$ cat src/rtl/spi_pkg.sv
// Shared types and defaults for the SPI byte-stream front end.
// TX entries carry the frame-end flag alongside the data byte.
package spi_pkg;

  localparam int DEPTH_DEF = 8;
  localparam int BYTE_W    = 8;
  localparam int TX_W      = 9;

  typedef struct packed {
    logic              last;
    logic [BYTE_W-1:0] data;
  } tx_entry_t;

  typedef enum logic {
    FR_OPEN,
    FR_DRAIN
  } frame_st_t;

endpackage

$ cat src/rtl/sync_fifo.sv
// Single-clock show-ahead FIFO with occupancy count.
// Caller guarantees push/pop legality; rdata reads 0 when empty.
module sync_fifo #(
  parameter int WIDTH = 8,
  parameter int DEPTH = 8,
  parameter int AW    = $clog2(DEPTH)
) (
  input  logic             clk,
  input  logic             rst_n,
  input  logic             push,
  input  logic [WIDTH-1:0] wdata,
  input  logic             pop,
  output logic [WIDTH-1:0] rdata,
  output logic [AW:0]      count
);

  logic [WIDTH-1:0] mem [DEPTH];
  logic [AW-1:0]    wr_ptr;
  logic [AW-1:0]    rd_ptr;
  logic [AW:0]      cnt;

  always_ff @(posedge clk or negedge rst_n) begin
    if (!rst_n) begin
      wr_ptr <= '0;
      rd_ptr <= '0;
      cnt    <= '0;
    end else begin
      if (push) wr_ptr <= wr_ptr + 1'b1;
      if (pop)  rd_ptr <= rd_ptr + 1'b1;
      cnt <= cnt + {{AW{1'b0}}, push}
                 - {{AW{1'b0}}, pop};
    end
  end

  // Storage needs no reset; the count gates visibility.
  always_ff @(posedge clk) begin
    if (push) mem[wr_ptr] <= wdata;
  end

  assign rdata = (cnt == '0) ? '0 : mem[rd_ptr];
  assign count = cnt;

endmodule

$ cat src/rtl/spi_burst_ctrl.sv
// Host byte-stream front end for the SPI master: TX queue with
// frame gating, in-flight tracking and an RX queue with overflow.
module spi_burst_ctrl
  import spi_pkg::*;
#(
  parameter int DEPTH = DEPTH_DEF,
  parameter int AW    = $clog2(DEPTH)
) (
  input  logic       clk,
  input  logic       rst_n,
  input  logic       tx_valid,
  input  logic [7:0] tx_data,
  input  logic       tx_last,
  output logic       tx_ready,
  output logic       rx_valid,
  output logic [7:0] rx_data,
  input  logic       rx_rd,
  input  logic       ovf_clr,
  output logic       rx_overflow,
  output logic       busy,
  output logic       spi_en,
  output logic [7:0] spi_tx_byte,
  input  logic       spi_tx_ready,
  input  logic       spi_rx_ready,
  input  logic [7:0] spi_rx_byte
);

  localparam logic [AW:0] FULL_CNT = DEPTH[AW:0];

  tx_entry_t   tx_in;
  tx_entry_t   tx_head;
  logic [AW:0] tx_cnt;
  logic [AW:0] rx_cnt;
  logic        tx_empty;
  logic        tx_full;
  logic        tx_push;
  logic        tx_pop;
  logic        rx_empty;
  logic        rx_full;
  logic        rx_push;
  logic        rx_pop;
  logic        ovf_set;
  logic        drain_done;
  logic        ovf_q;
  logic [1:0]  inflight;
  logic [1:0]  inflight_nxt;
  frame_st_t   fr_st;
  frame_st_t   fr_nxt;

  assign tx_in    = '{last: tx_last, data: tx_data};
  assign tx_empty = (tx_cnt == '0);
  assign tx_full  = (tx_cnt == FULL_CNT);
  assign tx_push  = tx_valid && !tx_full;
  assign tx_pop   = spi_tx_ready && !tx_empty;

  sync_fifo #(
    .WIDTH(TX_W),
    .DEPTH(DEPTH),
    .AW   (AW)
  ) u_tx_fifo (
    .clk  (clk),
    .rst_n(rst_n),
    .push (tx_push),
    .wdata(tx_in),
    .pop  (tx_pop),
    .rdata(tx_head),
    .count(tx_cnt)
  );

  assign rx_empty = (rx_cnt == '0);
  assign rx_full  = (rx_cnt == FULL_CNT);
  assign rx_pop   = rx_rd && !rx_empty;
  assign rx_push  = spi_rx_ready && (!rx_full || rx_pop);
  assign ovf_set  = spi_rx_ready && rx_full && !rx_pop;

  sync_fifo #(
    .WIDTH(BYTE_W),
    .DEPTH(DEPTH),
    .AW   (AW)
  ) u_rx_fifo (
    .clk  (clk),
    .rst_n(rst_n),
    .push (rx_push),
    .wdata(spi_rx_byte),
    .pop  (rx_pop),
    .rdata(rx_data),
    .count(rx_cnt)
  );

  // The frame's final reply lands when the last byte leaves flight.
  assign drain_done = spi_rx_ready && !spi_tx_ready
                   && (inflight == 2'd1);

  always_ff @(posedge clk or negedge rst_n) begin
    if (!rst_n) fr_st <= FR_OPEN;
    else        fr_st <= fr_nxt;
  end

  always_comb begin
    fr_nxt = fr_st;
    unique case (fr_st)
      FR_OPEN: begin
        if (tx_pop && tx_head.last) fr_nxt = FR_DRAIN;
      end
      FR_DRAIN: begin
        if (drain_done && !(tx_pop && tx_head.last))
          fr_nxt = FR_OPEN;
      end
      default: fr_nxt = FR_OPEN;
    endcase
  end

  assign inflight_nxt = inflight + {1'b0, spi_tx_ready}
                                 - {1'b0, spi_rx_ready};

  always_ff @(posedge clk or negedge rst_n) begin
    if (!rst_n) begin
      inflight <= 2'd0;
      ovf_q    <= 1'b0;
    end else begin
      inflight <= inflight_nxt;
      if (ovf_set)      ovf_q <= 1'b1;
      else if (ovf_clr) ovf_q <= 1'b0;
    end
  end

  assign tx_ready    = !tx_full;
  assign rx_valid    = !rx_empty;
  assign rx_overflow = ovf_q;
  assign busy        = !tx_empty || (inflight != 2'd0);
  assign spi_en      = !tx_empty && (fr_st == FR_OPEN);
  assign spi_tx_byte = tx_head.data;

endmodule

$ cat config.mk
export PLATFORM = asap7
export DESIGN_NAME = spi_burst_ctrl
export DESIGN_NICKNAME = d
export VERILOG_FILES = /design/src/rtl/spi_pkg.sv /design/src/rtl/sync_fifo.sv /design/src/rtl/spi_burst_ctrl.sv
export SDC_FILE = /design/constraint.sdc
export NUM_CORES = 1
export LEC_CHECK = 0
export BUFFER_PORTS_ARGS = -buffer_cell BUFx4_ASAP7_75t_R
export CORE_MARGIN = 1
export CORE_UTILIZATION = 59
export CORNER = WC
export CTS_CLUSTER_SIZE = 16
export DETAILED_ROUTE_END_ITERATION = 16
export GPL_TIMING_DRIVEN = 0
export PLACE_DENSITY = 0.79
export SYNTH_ARGS = -nofsm -noshare
export SYNTH_HDL_FRONTEND = slang
export SYNTH_SLANG_ARGS = --single-unit
$ cat constraint.sdc
# times in ps, capacitances in fF
create_clock -name clk -period 840 [get_ports clk]
set_input_delay 42 -clock clk [delete_from_list [all_inputs] [get_ports clk]]
set_output_delay 42 -clock clk [all_outputs]
set_load 1 [all_outputs]
==> impl_metrics.py <==
metrics = {
    "detailed_routing": {
        "routedWlPerCell_um": 2.19,
        "drc": 0,
        "vias": 8971,
        "drt_pass1_iterations": 4,
        "wl_um": 2600,
        "drtIter0Drc": 191,
        "detail_route.vias_per_cell": 7.54,
        "drtAntennaViolNets": 0,
    },
    "status": {
        "status": "finished clean",
    },
    "worst_setup_path": {
        "path_cells": "INVx1 > BUFx2 > OA211x2 > OR3x1 > AND3x1 > BUFx4",
        "critPathTopFamily": "buffers and inverters",
        "crit_path_end_kind": "output port",
        "worstSetupPathType": "flop to output port",
        "max_stage_delay_ps": 114,
        "endpoint": "spi_tx_byte[3]",
        "timing.rr.start": "u_tx_fifo.count[1]$_DFF_PN0_",
        "setup.worst_path.start": "u_tx_fifo.rd_ptr[1]$_DFFE_PN0P_",
        "required_ps": 798,
        "r2r_end": "u_tx_fifo.count[2]$_DFF_PN0_",
        "crit_fanout": 10,
        "start_kind": "flop",
        "slowest_stage": "DFFASRHQNx1",
        "cp.arrival_ps": 559,
        "r2r_slack_ps": 333,
        "cp.depth": 6,
        "reg2reg_depth": 7,
        "critPathBufInv": 3,
    },
    "timing": {
        "min_period_ps": 601,
        "setup_viol": 0,
        "maxSlewViolCount": 0,
        "skew_ps": 8.05,
        "fin_crit_sh": 0.715,
        "worst_pin_slew_ps": 169,
        "max_clock_freq_mhz": 1670,
        "rsz0062_at_grt": "no",
        "hold_viol": 0,
        "slew_headroom": 0.473,
        "tns_ps": 0,
        "finalHoldWorstSlack_ps": 5.39,
    },
    "clocking": {
        "ctsHtreeMaxLevel": 4,
        "numCtsBuffers": 17,
        "cts_root_buf": "BUFx4",
        "cts_resized": 0,
        "clock-sinks": 160,
        "clkLatencyLatePin_ps": 126,
        "cts.clk_slew.worst_paths_ps": 25,
        "cts_tree": "built",
        "cts_setup_buffers": 0,
        "clock_path_buffers": 2,
    },
    "logic_synthesis": {
        "yosysWarningCount": 1,
        "synthAdderAreaFrac": 0.00344,
        "synth-seq-area-share": 0.411,
        "synth-xor-area-share": 0.0230,
        "synth_comb_area_leader": "simple AND/OR/NAND/NOR gates",
        "synth-seq-cells": 160,
        "async_flop_share": 0.150,
        "synthFlopType": "DFFHQNx1",
        "netlist_instances": 950,
        "syn_area_um2": 119,
        "syn_area_per_cell_um2": 0.125,
        "yosys.area_share.simple": 0.250,
        "synth_cell_types": 33,
        "synth_compound_area_frac": 0.198,
    },
    "worst_hold_path": {
        "worstHoldPathType": "input pin to flop",
    },
    "floorplan": {
        "rows": 52,
        "core-area_um2": 199,
        "die_area_um2": 262,
        "die_x_um": 16.2,
        "die_h_um": 16.2,
        "num_io_pins": 45,
        "start_util": 0.597,
    },
    "global_routing": {
        "track_usage": 0.120,
        "grt_pass1_vias": 7963,
        "grt_overflow_total": 0,
        "grt_pass1_wl_um": 4000,
        "grt_max_degree": 25,
    },
    "finish": {
        "drive_gt1_frac": 0.335,
        "multi_input_area_um2": 56.3,
        "regArea_um2": 48.8,
        "nFillCells": 1023,
        "nNetsFinal": 1098,
        "area_growth_pct": 15.2,
        "diodes": 0,
    },
    "power": {
        "power.density_nw_per_um2": 8170,
        "ir_drop_v": 0.00245,
        "p_leak_nw": 1530,
    },
    "placement": {
        "gp_congestion": 0.588,
        "portBuffers": 44,
        "dpl.hpwl_um": 1800,
    },
    "run": {
        "cap_viol_max_count": 0,
    },
}
## cells in the final DEF, fill, tap and decap left out, drive strengths merged, types with 2 or more instances in the layout
cell type	count
BUF	168
INV	162
DFFHQN	136
AO21	98
NAND2	88
OA211	71
AND3	63
OA21	48
AND4	46
OR3	45
OR4	39
DFFASRHQN	24
TIEHI	24
NOR2	15
XNOR2	15
AND2	14
OR2	9
AOI21	4
CKINVDC	4
XOR2	2
NAND3	2
AO32	2
FA	2
## metal layers
| layer | up-vias | GRT usage | wire length [µm] |
|---|---|---|---|
| M1 | 3439 | - | - |
| M2 | 4767 | 0.313 | 1020 |
| M3 | 686 | 0.214 | 1150 |
| M4 | 73 | 0.0351 | 375 |
| M5 | 4 | 0.0268 | 55 |
| M6 | 2 | 0 | 3 |
| M7 | - | 0 | 1 |
## power breakdown
group	internal (W)	leakage, nW	switching [W]
clock network	0.000102	122	0.0000769
logic	0.000297	935	0.000254
registers	0.000334	474	0.0000515
## registers in the layout, summed over array words and instances, names as in the netlist
register	flops
fr_st	1
inflight	2
rx_overflow	1
u_rx_fifo.count	4
u_rx_fifo.mem	64
u_rx_fifo.rd_ptr	3
u_rx_fifo.wr_ptr	3
u_tx_fifo.count	4
u_tx_fifo.mem	72
u_tx_fifo.rd_ptr	3
u_tx_fifo.wr_ptr	3
## kinds of logic (layout without fill, tap and decap cells)
| kind of cell | count (synthesis) | count (layout) |
|---|---|---|
| DFF | 160 | 160 |
| and+or+nand+nor | 321 | 321 |
| buffers and inverters | 222 | 334 |
| other | 1 | 24 |
| xor gates and xnor gates | 17 | 17 |
| AOI/OAI and AO/OA | 227 | 227 |
| adders and majority gates | 2 | 2 |
## worst register-to-register path: cells and delay by family, from the launching register on
family          cells  stage delay [ps]
xor+xnor            2              108
flops               1              128
fa+ha+maj           1               36
simple gates        1               55
buf+inv             1               57
compound gates      2               91
## final cells by class
| class | instances | share of cell area |
|---|---|---|
| plain buffers | 68 | 0.0498 |
| clock buffers | 20 | 0.0343 |
| clock inverters | 12 | 0.0157 |
| inverters | 154 | 0.0495 |
| multi-input cells | 567 | 0.412 |
| flip-flops and latches | 160 | 0.357 |
| well taps | 104 | 0.0222 |
| tie cells | 24 | 0.00768 |
| repair buffers | 80 | 0.0521 |
## how the worst min path moves through the flow
stage	startpoint	to	slack [ps]	depth (start not counted)
final	spi_rx_byte[5]	u_rx_fifo.mem[7][5]$_DFFE_PP_	5	3
after CTS	spi_rx_byte[3]	u_rx_fifo.mem[0][3]$_DFFE_PP_	0.4	3
after detailed placement	rst_n	u_tx_fifo.wr_ptr[0]$_DFFE_PN0P_	67	1
after floorplan	rst_n	fr_st$_DFF_PN0_	14	0
after global placement	rst_n	u_tx_fifo.wr_ptr[0]$_DFFE_PN0P_	67	1
after global routing	spi_rx_byte[5]	u_rx_fifo.mem[7][5]$_DFFE_PP_	0.1	3
## stage by stage
| step | instances | utilization | setup WS, ps | power [W] | cell area, µm² |
|---|---|---|---|---|---|
| 4_1_cts | 1183 | 0.686 | 242 | 0.00111 | 136 |
| 6_report | 1189 | 0.688 | 239 | 0.00112 | 137 |
| 3_3_place_gp | 1121 | 0.640 | 344 | 0.000930 | 127 |
| 2_1_floorplan | 973 | - | 371 | 0.000829 | 120 |
| 5_1_grt | 1189 | 0.688 | 222 | 0.00115 | 137 |
| 3_5_place_dp | 1121 | 0.640 | 340 | 0.000934 | 127 |
## cell usage after synthesis, types with 2 or more instances
| master | instances | area share |
|---|---|---|
| XNOR2x2 | 15 | 0.020 |
| DFFHQNx1 | 136 | 0.33 |
| INVx2 | 2 | 0.00098 |
| NOR2x1 | 15 | 0.011 |
| FAx1 | 2 | 0.0034 |
| INVx1 | 152 | 0.056 |
| OA211x2 | 71 | 0.070 |
| AND4x1 | 46 | 0.040 |
| OR4x1 | 39 | 0.034 |
| NAND2x2 | 3 | 0.0037 |
| AO21x1 | 82 | 0.060 |
| BUFx3 | 10 | 0.0074 |
| OA21x2 | 48 | 0.041 |
| BUFx6f | 17 | 0.021 |
| AO21x2 | 16 | 0.014 |
| BUFx2 | 37 | 0.023 |
| OR2x2 | 9 | 0.0066 |
| AND2x2 | 14 | 0.010 |
| AO32x1 | 2 | 0.0020 |
| AOI21x1 | 4 | 0.0039 |
| BUFx4f | 2 | 0.0020 |
| BUFx12f | 2 | 0.0044 |
| NAND3x1 | 2 | 0.0027 |
| DFFASRHQNx1 | 24 | 0.077 |
| AND3x1 | 63 | 0.046 |
| OR3x1 | 45 | 0.033 |
| NAND2x1 | 85 | 0.063 |
| XOR2x2 | 2 | 0.0027 |
## repair_timing
item,in CTS,in global routing
endpoints found under the setup margin,0,0
hold buffers,30,6
endpoints found under the hold margin,125,8
(Power assumes the default switching activity.)
